--- src/rtl/adc_pkg.sv ---
// rtl/adc_pkg.sv - shared types and constants for the SPI ADC sampler
package adc_pkg;

    typedef enum logic [2:0] {
        IDLE    = 3'd0,
        TX      = 3'd1,
        SAMPLE  = 3'd2,
        NULLB   = 3'd3,
        RX      = 3'd4,
        CS_HOLD = 3'd5
    } adc_state_e;

    localparam logic MODE_SINGLE = 1'b0;
    localparam logic MODE_SCAN   = 1'b1;
    localparam logic START_BIT   = 1'b1;

    // Bit periods with cs low: start + SGL + channel bits + sample + null + data.
    function automatic int frame_bits(input int data_w, input int cmd_ch_w);
        return 4 + cmd_ch_w + data_w;
    endfunction

endpackage

--- src/rtl/adc_sclk_gen.sv ---
// rtl/adc_sclk_gen.sv - SCLK divider with rise/fall/bit-done strobes, idles low while disabled
module adc_sclk_gen #(
    parameter int SCLK_DIV = 4
) (
    input  logic clk_i,
    input  logic rst_i,
    input  logic en_i,
    output logic sclk_o,
    output logic rise_o,
    output logic fall_o,
    output logic bit_done_o
);
    localparam int CW = (SCLK_DIV > 1) ? $clog2(SCLK_DIV) : 1;

    logic [CW-1:0] cnt_q, cnt_d;
    logic          sclk_q, sclk_d;
    logic          last;

    assign last       = (cnt_q == CW'(SCLK_DIV - 1));
    assign rise_o     = en_i && last && !sclk_q;
    assign fall_o     = en_i && last && sclk_q;
    assign bit_done_o = fall_o;
    assign sclk_o     = sclk_q;

    always_comb begin
        cnt_d  = cnt_q;
        sclk_d = sclk_q;
        if (!en_i) begin
            cnt_d  = '0;
            sclk_d = 1'b0;
        end else if (last) begin
            cnt_d  = '0;
            sclk_d = ~sclk_q;
        end else begin
            cnt_d = cnt_q + 1'b1;
        end
    end

    always_ff @(posedge clk_i or posedge rst_i) begin
        if (rst_i) begin
            cnt_q  <= '0;
            sclk_q <= 1'b0;
        end else begin
            cnt_q  <= cnt_d;
            sclk_q <= sclk_d;
        end
    end

endmodule

--- src/rtl/adc_spi_sampler.sv ---
// rtl/adc_spi_sampler.sv - MCP300x-class SPI ADC sampler with single-shot and round-robin scan
// Optional overrun counter output enabled by ADC_OVERRUN_CNT_EN.
module adc_spi_sampler
    import adc_pkg::*;
#(
    parameter int DATA_W      = 10,
    parameter int N_CH        = 8,
    parameter int CMD_CH_W    = 3,
    parameter int SCLK_DIV    = 4,
    parameter int CS_HIGH_CYC = 8
) (
    input  logic                clk_i,
    input  logic                rst_i,
    input  logic                enable_i,
    input  logic                mode_i,
    input  logic                start_i,
    input  logic [CMD_CH_W-1:0] channel_i,
    input  logic                diff_i,
    output logic                cs_o,
    output logic                sclk_o,
    output logic                din_o,
    input  logic                dout_i,
    output logic [DATA_W-1:0]   data_o,
    output logic [CMD_CH_W-1:0] data_ch_o,
    output logic                data_valid_o,
    input  logic                data_ready_i,
    output logic                busy_o,
    output logic                overrun_o
`ifdef ADC_OVERRUN_CNT_EN
    ,
    output logic [15:0]         overrun_cnt_o
`endif
);
    localparam int CMD_W      = 2 + CMD_CH_W;
    localparam int FRAME_BITS = frame_bits(DATA_W, CMD_CH_W);
    localparam int CNT_W      = $clog2(FRAME_BITS);
    localparam int HOLD_W     = (CS_HIGH_CYC > 1) ? $clog2(CS_HIGH_CYC) : 1;
    localparam logic [CMD_CH_W-1:0] LAST_CH = CMD_CH_W'(N_CH - 1);

    adc_state_e          state_q, state_d;
    logic [CNT_W-1:0]    bit_cnt_q, bit_cnt_d;
    logic [HOLD_W-1:0]   hold_cnt_q, hold_cnt_d;
    logic [CMD_W-1:0]    tx_sr_q, tx_sr_d, cmd;
    logic [DATA_W-1:0]   rx_sr_q, rx_sr_d, data_q, data_d;
    logic [CMD_CH_W-1:0] frame_ch_q, frame_ch_d, ptr_q, ptr_d, data_ch_q, data_ch_d;
    logic                frame_scan_q, frame_scan_d;
    logic                din_q, din_d, cs_q, cs_d;
    logic                valid_q, valid_d, overrun_q, overrun_d;
    logic                in_frame, go, hold_last, launch, done;
    logic                sclk_rise, sclk_fall, bit_done;

    assign in_frame  = (state_q == TX) || (state_q == SAMPLE) || (state_q == NULLB) || (state_q == RX);
    assign go        = enable_i && ((mode_i == MODE_SCAN) || start_i);
    assign hold_last = (state_q == CS_HOLD) && (hold_cnt_q == HOLD_W'(CS_HIGH_CYC - 1));
    assign launch    = go && ((state_q == IDLE) || hold_last);

    adc_sclk_gen #(.SCLK_DIV(SCLK_DIV)) u_sclk (
        .clk_i      (clk_i),
        .rst_i      (rst_i),
        .en_i       (in_frame),
        .sclk_o     (sclk_o),
        .rise_o     (sclk_rise),
        .fall_o     (sclk_fall),
        .bit_done_o (bit_done)
    );

    always_comb begin
        state_d      = state_q;
        bit_cnt_d    = bit_cnt_q;
        hold_cnt_d   = hold_cnt_q;
        tx_sr_d      = tx_sr_q;
        rx_sr_d      = rx_sr_q;
        frame_ch_d   = frame_ch_q;
        frame_scan_d = frame_scan_q;
        ptr_d        = ptr_q;
        din_d        = din_q;
        cs_d         = cs_q;
        data_d       = data_q;
        data_ch_d    = data_ch_q;
        valid_d      = valid_q;
        overrun_d    = 1'b0;
        done         = 1'b0;
        cmd          = '0;

        case (state_q)
            IDLE: ;
            TX: begin
                if (sclk_fall) begin
                    din_d   = tx_sr_q[CMD_W-1];
                    tx_sr_d = tx_sr_q << 1;
                end
                if (bit_done) begin
                    if (bit_cnt_q == CNT_W'(CMD_W - 1)) begin
                        state_d   = SAMPLE;
                        bit_cnt_d = '0;
                        din_d     = 1'b0;
                    end else begin
                        bit_cnt_d = bit_cnt_q + 1'b1;
                    end
                end
            end
            SAMPLE: if (bit_done) state_d = NULLB;
            NULLB:  if (bit_done) state_d = RX;
            RX: begin
                if (sclk_rise) rx_sr_d = {rx_sr_q[DATA_W-2:0], dout_i};
                if (bit_done) begin
                    if (bit_cnt_q == CNT_W'(DATA_W - 1)) begin
                        state_d    = CS_HOLD;
                        cs_d       = 1'b1;
                        hold_cnt_d = '0;
                        done       = 1'b1;
                        if (frame_scan_q) ptr_d = (ptr_q == LAST_CH) ? '0 : ptr_q + 1'b1;
                    end else begin
                        bit_cnt_d = bit_cnt_q + 1'b1;
                    end
                end
            end
            CS_HOLD: begin
                if (hold_last) state_d = IDLE;
                else           hold_cnt_d = hold_cnt_q + 1'b1;
            end
            default: state_d = IDLE;
        endcase

        // Channel/diff/mode are captured once per frame so mid-frame input changes wait a frame.
        if (launch) begin
            frame_ch_d   = (mode_i == MODE_SCAN) ? ptr_q : channel_i;
            frame_scan_d = (mode_i == MODE_SCAN);
            cmd          = {START_BIT, ~diff_i, frame_ch_d};
            din_d        = cmd[CMD_W-1];
            tx_sr_d      = cmd << 1;
            bit_cnt_d    = '0;
            state_d      = TX;
            cs_d         = 1'b0;
        end

        if (done) begin
            data_d    = rx_sr_q;
            data_ch_d = frame_ch_q;
            valid_d   = 1'b1;
            overrun_d = valid_q && !data_ready_i;
        end else if (valid_q && data_ready_i) begin
            valid_d = 1'b0;
        end
    end

    always_ff @(posedge clk_i or posedge rst_i) begin
        if (rst_i) begin
            state_q      <= IDLE;
            bit_cnt_q    <= '0;
            hold_cnt_q   <= '0;
            tx_sr_q      <= '0;
            rx_sr_q      <= '0;
            frame_ch_q   <= '0;
            frame_scan_q <= 1'b0;
            ptr_q        <= '0;
            din_q        <= 1'b0;
            cs_q         <= 1'b1;
            data_q       <= '0;
            data_ch_q    <= '0;
            valid_q      <= 1'b0;
            overrun_q    <= 1'b0;
        end else begin
            state_q      <= state_d;
            bit_cnt_q    <= bit_cnt_d;
            hold_cnt_q   <= hold_cnt_d;
            tx_sr_q      <= tx_sr_d;
            rx_sr_q      <= rx_sr_d;
            frame_ch_q   <= frame_ch_d;
            frame_scan_q <= frame_scan_d;
            ptr_q        <= ptr_d;
            din_q        <= din_d;
            cs_q         <= cs_d;
            data_q       <= data_d;
            data_ch_q    <= data_ch_d;
            valid_q      <= valid_d;
            overrun_q    <= overrun_d;
        end
    end

    assign cs_o         = cs_q;
    assign din_o        = din_q;
    assign data_o       = data_q;
    assign data_ch_o    = data_ch_q;
    assign data_valid_o = valid_q;
    assign overrun_o    = overrun_q;
    assign busy_o       = (state_q != IDLE);

`ifdef ADC_OVERRUN_CNT_EN
    logic [15:0] ovr_cnt_q;
    logic        enable_prev_q;

    always_ff @(posedge clk_i or posedge rst_i) begin
        if (rst_i) begin
            ovr_cnt_q     <= '0;
            enable_prev_q <= 1'b0;
        end else begin
            enable_prev_q <= enable_i;
            if (enable_prev_q && !enable_i)           ovr_cnt_q <= '0;
            else if (overrun_q && ovr_cnt_q != 16'hFFFF) ovr_cnt_q <= ovr_cnt_q + 1'b1;
        end
    end

    assign overrun_cnt_o = ovr_cnt_q;
`endif

endmodule

--- config.mk ---
export PLATFORM = asap7
export DESIGN_NAME = adc_spi_sampler
export DESIGN_NICKNAME = d
export VERILOG_FILES = /design/src/rtl/adc_pkg.sv /design/src/rtl/adc_sclk_gen.sv /design/src/rtl/adc_spi_sampler.sv
export SDC_FILE = /design/constraint.sdc
export NUM_CORES = 1
export LEC_CHECK = 0
export ABC_AREA = 0
export BUFFER_PORTS_ARGS = -buffer_cell BUFx2_ASAP7_75t_R
export CORE_MARGIN = 2
export CORE_UTILIZATION = 53
export CORNER = BC
export CTS_CLUSTER_DIAMETER = 30
export DETAILED_ROUTE_END_ITERATION = 12
export GPL_TIMING_DRIVEN = 0
export HOLD_SLACK_MARGIN = 10.0
export MAX_ROUTING_LAYER = M5
export PLACE_DENSITY = 0.77
export SYNTH_ARGS = -nofsm -noshare
export SYNTH_HDL_FRONTEND = slang
export SYNTH_SLANG_ARGS = --single-unit
--- constraint.sdc ---
# times in ps, capacitances in fF
create_clock -name clk_i -period 170 [get_ports clk_i]
set_input_delay 42.5 -clock clk_i [delete_from_list [all_inputs] [get_ports clk_i]]
set_output_delay 42.5 -clock clk_i [all_outputs]
set_load 2 [all_outputs]
==> results of run 1 <==
-- worst min-delay path by stage --
stage,cells after the start,slack (ps),startpoint,to
2_1_floorplan,1,37,ptr_q[2]$_DFFE_PP0P_,ptr_q[2]$_DFFE_PP0P_
3_3_place_gp,1,39,ptr_q[2]$_DFFE_PP0P_,ptr_q[2]$_DFFE_PP0P_
3_5_place_dp,1,40,ptr_q[2]$_DFFE_PP0P_,ptr_q[2]$_DFFE_PP0P_
4_1_cts,2,11,dout_i,rx_sr_q[0]$_DFFE_PP0P_
5_1_grt,2,11,mode_i,frame_scan_q$_DFFE_PP0P_
6_report,3,14,diff_i,tx_sr_q[4]$_DFFE_PP0P_
-- power by group --
group / internal (W) / total (W) / switching [W] / leakage [nW]
Clock: 0.0000785 / 0.000227 / 0.000148 / 0.478
Combinational: 0.000502 / 0.000916 / 0.000414 / 23.9
Sequential: 0.000543 / 0.000670 / 0.000127 / 5.57
-- kinds of logic after synthesis --
logic type	count (synthesis)
DFF	52
xor gates and xnor gates	6
AOI/OAI and AO/OA	65
other	1
and+or+nand+nor	83
buffers and inverters	48
-- sequential cells by signal (all words and copies together) (netlist names) --
signal	count
bit_cnt_q	5
cs_o	1
data_ch_o	3
data_o	10
data_valid_o	1
din_o	1
frame_ch_q	3
frame_scan_q	1
hold_cnt_q	3
overrun_o	1
ptr_q	3
rx_sr_q	10
state_q	3
tx_sr_q	4
u_sclk.cnt_q	2
u_sclk.sclk_o	1
-- final cells by class --
class	count	area, sq um	share of cell area [%]
Sequential cell	52	19.71	38.74
Multi-Input combinational cell	154	16.50	32.44
Timing Repair Buffer	73	6.474	12.72
Tie cell	52	2.274	4.470
Inverter	39	1.866	3.668
Tap cell	62	1.808	3.553
Buffer	9	1.545	3.037
Clock buffer	7	0.6124	1.203
Clock inverter	1	0.08748	0.1719
-- synth_stat cells (all sizes together), types with 2 or more instances --
master      n
NOR2        8
OR3        12
BUF         9
OAI21       6
OA211       6
AND3       11
OR2         2
OR5         3
AOI21      15
OR4         5
DFFASRHQN  52
INV        39
AO21        7
OA21       22
NAND2      23
AOI22       2
AND2       18
OAI22       3
XNOR2       3
XOR2        3
AOI211      2
-- what timing repair did --
item | CTS | global route
hold endpoints to repair | 1 | 1
setup buffers | 29 | 12
gates cloned | 3 | 0
setup endpoints to repair | 47 | 52
hold buffers | 1 | 1
resized for setup | 21 | 8
pin swaps | 22 | 18
-- through the flow --
stage / cell area (sq um) / setup slack (ps) / util [%] / std cells
2_1_floorplan: 41.38 / -27.48 / - / 306
3_3_place_gp: 45.30 / -38.65 / 63.84 / 397
3_5_place_dp: 45.30 / -39.61 / 63.84 / 397
4_1_cts: 49.73 / -34.55 / 70.08 / 438
5_1_grt: 50.88 / -36.98 / 71.71 / 449
6_report: 50.88 / -32.91 / 71.71 / 449
-- per-layer routing --
layer,part of all wire [%],GRT usage [%],vias to the layer above
M6,0,-,0
M1,-,-,1051
M2,37,11.61,1491
M3,53,11.26,134
M5,2.2,1.187,0
M7,0,-,-
M4,8.0,1.873,21
-- worst reg2reg max path, delay by kind of cell (launching register included) --
family / cells / stage delay (ps)
AND/OR/NAND/NOR: 4 / 116
flip-flops: 1 / 49
XOR/XNOR: 1 / 16
buffers and inverters: 1 / 9
==> run summary, run 1 <==
status: complete, but fails checks
failing checks: setup timing
Port Buffers: 29
clock buffer count from CTS: 5
CP required: 199 ps
reg2reg path depth: 6
crit-path cells: INVx1, OR5x2, OR3x2, OR3x2, NOR2x2, XNOR2x1
Layout area overhead: 31.40%
Root Buffer: BUFx2
drt first pass iters: 2
Yosys cell types: 37
average wire per standard cell: 1.588 um
relative slew slack: 48.93%
xor/xnor cell area share of the yosys netlist: 2.523%
register area share after synthesis: 50.90%
final setup vio count: 51
area leader, netlist: DFFASRHQNx1
Final #Nets: 397
Mapped Avg Cell Area: 0.1519 sq um
hold_ws: 13.50 ps
clock latency on the worst-skew pair: 43 ps
period utilization: 119.4%
RePlAce Congestion: 0.5505
first-pass GRT wire length: 1.159 mm
worst-margin pin slew: 163.4 ps
die area: 157.4 sq um
Critical R2R Capture: ptr_q[2]$_DFFE_PP0P_
crit path from: bit_cnt_q[2]$_DFFE_PP0P_
Tmin final: 202.9 ps
top_reg_cell synth: DFFASRHQNx1
DP HPWL: 469.9 um
count of pins over their slew limit: 0
Bufs and invs on worst path: 1
DRT M2 WL: 262 um
synth warn: 1
compound-gate portion of the synthesized area: 19.28%
CTS tree: done
First DRT Iteration DRCs: 47
Syn Inst Count: 255
peak supply drop: 10,260 uV
main combinational cell family by area after synthesis: simple AND/OR/NAND/NOR gates
Crit path arrival time: 232 ps
WL M4: 57 um
total wire length: 713 um
post-synthesis simple-gate area fraction: 19.92%
crit path max fanout: 5
M3 WL: 376 um
die extent in y: 12.55 um
num ports: 30
Hold Path Class: in -> reg
Starting Density: 54.57%
largest net degree at the start of global routing: 53
Worst R2R Setup Slack: -33 ps
Clock Skew: 4.850 ps
Leak: 29.93 nW
CP max stage cell: DFFASRHQNx1
Pwr per Cell Area: 35,630 mW/mm^2
Clock Path Buffers: 2
worst r2r src: bit_cnt_q[2]$_DFFE_PP0P_
vias in the first global route: 2,434
gr ovfl total: 0
Critical Path Start Type: flop
CP endpoint: ptr_q[2]$_DFFE_PP0P_
clock slew at reported path FFs: 35 ps
Rows: 31
PnR Total Power: 0.001813 W
Mapped Area: 38.72 sq um
Critical Path Max Stage Delay: 49 ps
RSZ-0062 raised after global routing: true
Setup TNS: -1101 ps
Synth top area share: 50.90%
Max Fclk: 4928 MHz
CORE AREA: 70.96 sq um
Seq cells post-synth: 52
Vias/cell: 6.007
area share of fa/ha/maj cells after synthesis: 0%
gr usage total: 6.982%
post-route worst setup slack: -32.91 ps
Worst setup EP type: flop
share of cells above drive strength 1: 41.86%
DRC: 0
Async SR Flop Fraction: 100.0%
Filler Cell Count: 362
most frequent cells in the layout: 52 x DFFASRHQNx1, 52 x TIEHIx1, 36 x BUFx2
vias: 2,697
most used cell, CP: OR3x2
H-Tree Depth: 2
Max-cap violations: 0
synth top area cells: DFFASRHQNx1 51%, OA21x2 5.8%, NAND2x1 5.0%, AOI21x1 4.5%, INVx1 4.2%
endpoints failing hold: 0
n_diodes: 0
critical path depth: 6
antenna-violating nets left: 0
Die Wd: 12.55 um
Largest delay share family, worst path: simple AND/OR/NAND/NOR gates
clk sink count: 52
kind of critical path: reg -> reg
(Power assumes the default switching activity.)
==> run 2, diff against run 1 <==
Settings changed: CORE_UTILIZATION 53 to 59, PLACE_DENSITY 0.77 to 0.81, SYNTH_HIERARCHICAL set to 1, SYNTH_MINIMUM_KEEP_SIZE set to 0.
Clock period 170 ps to 215 ps, I/O delays scaled along.
==> run summary, run 2 <==
status: complete, but fails checks (unchanged)
failing checks: setup timing (unchanged)
Root Buffer: BUFx2 (unchanged)
count of pins over their slew limit: 0 (unchanged)
RePlAce Congestion: 0.6017 (was 0.5505)
Hold Path Class: in -> reg (unchanged)
top_reg_cell synth: DFFASRHQNx1 (unchanged)
Hold Startpoint: data_ready_i (was diff_i)
crit path max fanout: 5 (unchanged)
die extent in y: 12.10 um (was 12.55 um)
num ports: 30 (unchanged)
Yosys cell types: 39 (was 37)
CP max stage cell: DFFASRHQNx1 (unchanged)
Bufs and invs on worst path: 1 (unchanged)
Tmin final: 242.1 ps (was 202.9 ps)
kind of critical path: reg -> reg (unchanged)
synth warn: 33 (was 1)
clk sink count: 52 (unchanged)
DP HPWL: 509.3 um (was 469.9 um)
largest net degree at the start of global routing: 23 (was 53)
Power Internal: 0.0006069 W (was 0.001124 W)
Async SR Flop Fraction: 100.0% (unchanged)
Syn Inst Count: 256 (was 255)
crit-path cells: NAND2x2, XNOR2x2, AND3x4, INVx4, OR3x2, OR2x6, OR4x1, XOR2x2 (was INVx1, OR5x2, OR3x2, OR3x2, NOR2x2, XNOR2x1)
Max Fclk: 4130 MHz (was 4928 MHz)
clock latency on the worst-skew pair: 43 ps (about the same)
Mapped Area: 38.67 sq um (was 38.72 sq um)
Seq cells post-synth: 52 (unchanged)
Starting Density: 61.79% (was 54.57%)
CTS tree: done (unchanged)
Mapped Avg Cell Area: 0.1510 sq um (was 0.1519 sq um)
gr usage total: 7.853% (was 6.982%)
share of cells above drive strength 1: 35.15% (was 41.86%)
Synth top area share: 50.98% (was 50.90%)
clock slew at reported path FFs: 35 ps (about the same)
first-pass GRT wire length: 1.190 mm (was 1.159 mm)
worst-margin pin slew: 116.2 ps (was 163.4 ps)
Leak: 27.55 nW (was 29.93 nW)
Crit path arrival time: 272 ps (was 232 ps)
Worst R2R Setup Slack: -27 ps (was -33 ps)
H-Tree Depth: 2 (unchanged)
DRC: 0 (unchanged)
Hold EP: data_valid_o$_DFFE_PP0P_ (was tx_sr_q[4]$_DFFE_PP0P_)
Filler Cell Count: 318 (was 362)
n_diodes: 0 (unchanged)
M3 WL: 360 um (was 376 um)
reg2reg path depth: 8 (was 6)
relative slew slack: 63.69% (was 48.93%)
clock buffer count from CTS: 5 (unchanged)
Critical Path Start Type: flop (unchanged)
CP required: 245 ps (was 199 ps)
synth top area cells: DFFASRHQNx1 51%, NAND2x1 5.9%, OA21x2 5.5%, AOI21x1 5.1%, INVx1 4.2% (was DFFASRHQNx1 51%, OA21x2 5.8%, NAND2x1 5.0%, AOI21x1 4.5%, INVx1 4.2%)
Largest delay share family, worst path: simple AND/OR/NAND/NOR gates (unchanged)
period utilization: 112.6% (was 119.4%)
Port Buffers: 29 (unchanged)
Sw Share: 38.69% (was 38.04%)
Cell Count, Final, Fillers Out: 425 (was 449)
worst r2r src: state_q[1]$_DFFE_PP0P_ (was bit_cnt_q[2]$_DFFE_PP0P_)
Vias/cell: 6.162 (was 6.007)
First DRT Iteration DRCs: 126 (was 47)
WL M4: 64 um (was 57 um)
Commonest cells post-synth: 52 x DFFASRHQNx1, 37 x INVx1, 26 x NAND2x1, 21 x OA21x2, 17 x AOI21x1 (was 52 x DFFASRHQNx1, 37 x INVx1, 22 x NAND2x1, 22 x OA21x2, 17 x AND2x2)
Clock Path Buffers: 2 (unchanged)
PnR Total Power: 0.0009900 W (was 0.001813 W)
vias: 2,619 (was 2,697)
RSZ-0062 raised after global routing: true (unchanged)
Worst setup EP type: flop (unchanged)
Rows: 29 (was 31)
most frequent cells in the layout: 52 x DFFASRHQNx1, 52 x TIEHIx1, 36 x BUFx2 (unchanged)
Pwr per Cell Area: 20,360 mW/mm^2 (was 35,630 mW/mm^2)
register area share after synthesis: 50.98% (was 50.90%)
Critical Path Max Stage Delay: 56 ps (was 49 ps)
Layout area overhead: 25.75% (was 31.40%)
die area: 146.3 sq um (was 157.4 sq um)
endpoints failing hold: 0 (unchanged)
final setup vio count: 32 (was 51)
Final #Nets: 377 (was 397)
gr ovfl total: 0 (unchanged)
CORE AREA: 62.58 sq um (was 70.96 sq um)
vias in the first global route: 2,532 (was 2,434)
placed cell count: 395 (was 397)
post-route worst setup slack: -27.12 ps (was -32.91 ps)
Clock Power Share: 18.1% (was 12.5%)
DRT M2 WL: 247 um (was 262 um)
net switching power of the design: 0.0003830 W (was 0.0006897 W)
count leader, synth: DFFASRHQNx1 (unchanged)
Max-cap violations: 0 (unchanged)
Clock Skew: 4.845 ps (was 4.850 ps)
Comb power frac: 41.2% (was 50.5%)
peak supply drop: 4894 uV (was 10,260 uV)
area leader, netlist: DFFASRHQNx1 (unchanged)
antenna-violating nets left: 0 (unchanged)
part of the power in registers: 40.7% (was 37.0%)
total wire length: 689 um (was 713 um)
WHS Path Cells: 2 (was 3)
average wire per standard cell: 1.621 um (was 1.588 um)
drt first pass iters: 2 (unchanged)
Die Wd: 12.10 um (was 12.55 um)
Critical R2R Capture: ptr_q[2]$_DFFE_PP0P_ (unchanged)
run 2: per-layer routing:
| metal | global-route usage (%) | part of all wire, % |
|---|---|---|
| M7 | - | 0 |
| M6 | - | 0 |
| M5 | 1.350 | 2.5 |
| M4 | 2.040 | 9.3 |
| M3 | 12.78 | 52 |
| M2 | 13.01 | 36 |
run 2: logic make-up after synthesis:
logic type             Yosys count  share of synthesized area, %
buffers and inverters           49                         6.976
AO/OA/AOI/OAI                   63                         18.36
XOR/XNOR                         8                         3.394
flip-flops                      52                         50.98
AND/OR/NAND/NOR                 82                         20.06
other                            2                        0.2262
run 2: layout make-up:
cell class | instances | area (sq um) | area share [%]
Buffer | 9 | 1.166 | 2.399
Clock buffer | 6 | 0.5395 | 1.109
Timing Repair Buffer | 55 | 4.913 | 10.10
Tie cell | 52 | 2.274 | 4.678
Clock inverter | 2 | 0.1750 | 0.3598
Tap cell | 58 | 1.691 | 3.478
Sequential cell | 52 | 19.71 | 40.54
Inverter | 38 | 1.735 | 3.568
Multi-Input combinational cell | 153 | 16.42 | 33.76
run 2: power groups by stage:
stage	registers [W]	logic [W]	clock network (W)
after floorplan	0.000401	0.000320	0
after global placement	0.000408	0.000360	0
after detailed placement	0.000408	0.000366	0
after CTS	0.000400	0.000397	0.000180
after global routing	0.000407	0.000427	0.000192
final	0.000403	0.000408	0.000179
run 2: worst max-delay path by stage:
stage	slack [ps]	startpoint	endpoint	cells past startpoint
after detailed placement	-43	state_q[0]$_DFFE_PP0P_	ptr_q[2]$_DFFE_PP0P_	8
after global routing	-33	state_q[1]$_DFFE_PP0P_	ptr_q[2]$_DFFE_PP0P_	8
after CTS	-29	state_q[2]$_DFFE_PP0P_	ptr_q[2]$_DFFE_PP0P_	9
after global placement	-42	state_q[0]$_DFFE_PP0P_	ptr_q[2]$_DFFE_PP0P_	8
after floorplan	-28	state_q[0]$_DFFE_PP0P_	ptr_q[2]$_DFFE_PP0P_	8
final	-27	state_q[1]$_DFFE_PP0P_	ptr_q[2]$_DFFE_PP0P_	8
run 2: repair_timing:
item                                   in CTS  in global routing
gates cloned                                2                  0
endpoints found under the hold margin       3                  0
setup buffers                              18                  3
pin swaps                                  13                 12
resized for setup                          14                  8
setup endpoints to repair                  44                 36
hold buffers                                1                  0
run 2: through the flow:
stage	instance area (sq um)	hold slack, ps	setup TNS (ps)	util (%)	worst slack (ps)
2_1_floorplan	41.22	38.62	-302.9	-	-28.34
3_3_place_gp	45.02	40.00	-761.4	71.95	-41.90
3_5_place_dp	45.43	40.63	-805.7	72.60	-43.10
4_1_cts	48.52	13.21	-582.4	77.54	-29.41
5_1_grt	48.62	10.77	-766.4	77.70	-32.97
6_report	48.62	14.05	-559.5	77.70	-27.12
==> run 3, diff against run 2 <==
Settings changed: CORE_UTILIZATION 59 to 55, PLACE_DENSITY 0.81 to 0.77.
==> run summary, run 3 (same netlist as run 2, synthesis figures left out) <==
first-pass GRT wire length: 1.158 mm (was 1.190 mm)
Clock Skew: 4.769 ps (was 4.845 ps)
Bufs and invs on worst path: 2 (was 1)
RSZ-0062 raised after global routing: true (unchanged)
Leak: 30.89 nW (was 27.55 nW)
critical path depth: 9 (was 8)
H-Tree Depth: 2 (unchanged)
period utilization: 111.9% (was 112.6%)
Die Wd: 12.38 um (was 12.10 um)
largest net degree at the start of global routing: 20 (was 23)
n_diodes: 0 (unchanged)
Hold Path Class: in -> async (was in -> reg)
CTS tree: done (unchanged)
Storage cell area: 19.71 sq um (unchanged)
vias: 2,698 (was 2,619)
area of the multi-input gates: 16.61 sq um (was 16.42 sq um)
Port Buffers: 29 (unchanged)
CP max stage cell: DFFASRHQNx1 (unchanged)
Crit path arrival time: 273 ps (was 272 ps)
Critical Path Start Type: flop (unchanged)
peak supply drop: 5528 uV (was 4894 uV)
gr usage total: 7.476% (was 7.853%)
most frequent cells in the layout: 52 x DFFASRHQNx1, 52 x TIEHIx1, 37 x BUFx2 (was 52 x DFFASRHQNx1, 52 x TIEHIx1, 36 x BUFx2)
kind of critical path: reg -> reg (unchanged)
reg2reg path depth: 9 (was 8)
Critical R2R Capture: ptr_q[1]$_DFFE_PP0P_ (was ptr_q[2]$_DFFE_PP0P_)
Cell Count, Final, Fillers Out: 439 (was 425)
Vias/cell: 6.146 (was 6.162)
count of pins over their slew limit: 0 (unchanged)
crit-path cells: BUFx6f, NAND2x2, XNOR2x2, AND3x4, INVx4, OR3x2, OR2x6, OR3x1, XOR2x2 (was NAND2x2, XNOR2x2, AND3x4, INVx4, OR3x2, OR2x6, OR4x1, XOR2x2)
share of cells above drive strength 1: 38.26% (was 35.15%)
failing checks: setup timing (unchanged)
status: complete, but fails checks (unchanged)
CORE AREA: 67.36 sq um (was 62.58 sq um)
Starting Density: 57.40% (was 61.79%)
Root Buffer: BUFx2 (unchanged)
clk sink count: 52 (unchanged)
Pwr per Cell Area: 20,280 mW/mm^2 (was 20,360 mW/mm^2)
Worst setup EP type: flop (unchanged)
die extent in y: 12.38 um (was 12.10 um)
hold_ws: 15.04 ps (was 14.05 ps)
vias in the first global route: 2,435 (was 2,532)
Largest delay share family, worst path: simple AND/OR/NAND/NOR gates (unchanged)
Final #Nets: 389 (was 377)
antenna-violating nets left: 0 (unchanged)
Critical Path Max Stage Delay: 49 ps (was 56 ps)
DP HPWL: 507.5 um (was 509.3 um)
relative slew slack: 62.77% (was 63.69%)
total wire length: 717 um (was 689 um)
endpoints failing hold: 0 (unchanged)
Filler Cell Count: 344 (was 318)
die area: 153.4 sq um (was 146.3 sq um)
placed cell count: 397 (was 395)
worst r2r src: state_q[1]$_DFFE_PP0P_ (unchanged)
Max Fclk: 4155 MHz (was 4130 MHz)
RePlAce Congestion: 0.6201 (was 0.6017)
Max-cap violations: 0 (unchanged)
final setup vio count: 31 (was 32)
worst-margin pin slew: 119.1 ps (was 116.2 ps)
Layout area overhead: 31.15% (was 25.75%)
clock slew at reported path FFs: 38 ps (was 35 ps)
Rows: 30 (was 29)
Tmin final: 240.7 ps (was 242.1 ps)
DRC: 0 (unchanged)
crit path max fanout: 4 (was 5)
First DRT Iteration DRCs: 85 (was 126)
Clock Path Buffers: 2 (unchanged)
CP required: 247 ps (was 245 ps)
num ports: 30 (unchanged)
gr ovfl total: 0 (unchanged)
clock buffer count from CTS: 5 (unchanged)
average wire per standard cell: 1.633 um (was 1.621 um)
post-route worst setup slack: -25.65 ps (was -27.12 ps)
clock latency on the worst-skew pair: 44 ps (was 43 ps)
Worst R2R Setup Slack: -26 ps (was -27 ps)
drt first pass iters: 3 (was 2)
run 3: cell type report:
class	count	share of cell area [%]
tap	60	3.450
timing repair buffer	66	12.42
inverter	38	3.422
tie	52	4.485
clock inverter	3	1.064
sequential	52	38.87
multi-input combinational	153	32.75
buffer	10	2.818
clock buffer	5	0.7188
run 3: power breakdown:
part | switching (W) | internal [W] | total, W
clock network | 0.000132 | 0.0000467 | 0.000179
registers | 0.0000637 | 0.000334 | 0.000398
logic | 0.000208 | 0.000243 | 0.000452
total | 0.000404 | 0.000624 | 0.00103
run 3: per-stage QoR:
stage               setup WS, ps  utilization [%]  instance area (sq um)  total power [W]  setup TNS (ps)
detailed placement        -42.28            67.49                  45.46        0.0007739          -793.0
global placement          -42.07            66.93                  45.08        0.0007666          -797.3
floorplan                 -28.34                -                  41.22        0.0007214          -302.9
finish                    -25.65            75.28                  50.71         0.001029          -555.1
CTS                       -24.88            72.90                  49.11        0.0009882          -389.8
global route              -31.77            75.28                  50.71         0.001063          -786.5
run 3: worst min-delay path, cell delays in order:
cell	delay [ps]
BUFx2	11
BUFx2	13
INVx1	10
run 3: worst max-delay path by stage:
stage                                 startpoint              endpoint  slack [ps]
final                     state_q[1]$_DFFE_PP0P_  ptr_q[1]$_DFFE_PP0P_         -26
after global routing      state_q[1]$_DFFE_PP0P_  ptr_q[1]$_DFFE_PP0P_         -32
after detailed placement  state_q[0]$_DFFE_PP0P_  ptr_q[2]$_DFFE_PP0P_         -42
after CTS                 state_q[2]$_DFFE_PP0P_  ptr_q[1]$_DFFE_PP0P_         -25
after floorplan           state_q[0]$_DFFE_PP0P_  ptr_q[2]$_DFFE_PP0P_         -28
after global placement    state_q[0]$_DFFE_PP0P_  ptr_q[2]$_DFFE_PP0P_         -42
run 3: routing by layer:
layer / share of wire [%] / wire (um) / GRT usage, %
M7: 0 / 0 / -
M3: 50 / 355 / 11.24
M2: 38 / 271 / 13.44
M6: 0 / 0 / -
M4: 8.5 / 61 / 1.544
M5: 4.0 / 29 / 1.797
run 3: timing repair:
item,in CTS,in global routing
endpoints found under the setup margin,44,37
hold buffers,1,1
setup buffers,21,11
gates cloned,2,0
resized for setup,21,12
pin swaps,12,13
hold endpoints to repair,3,1
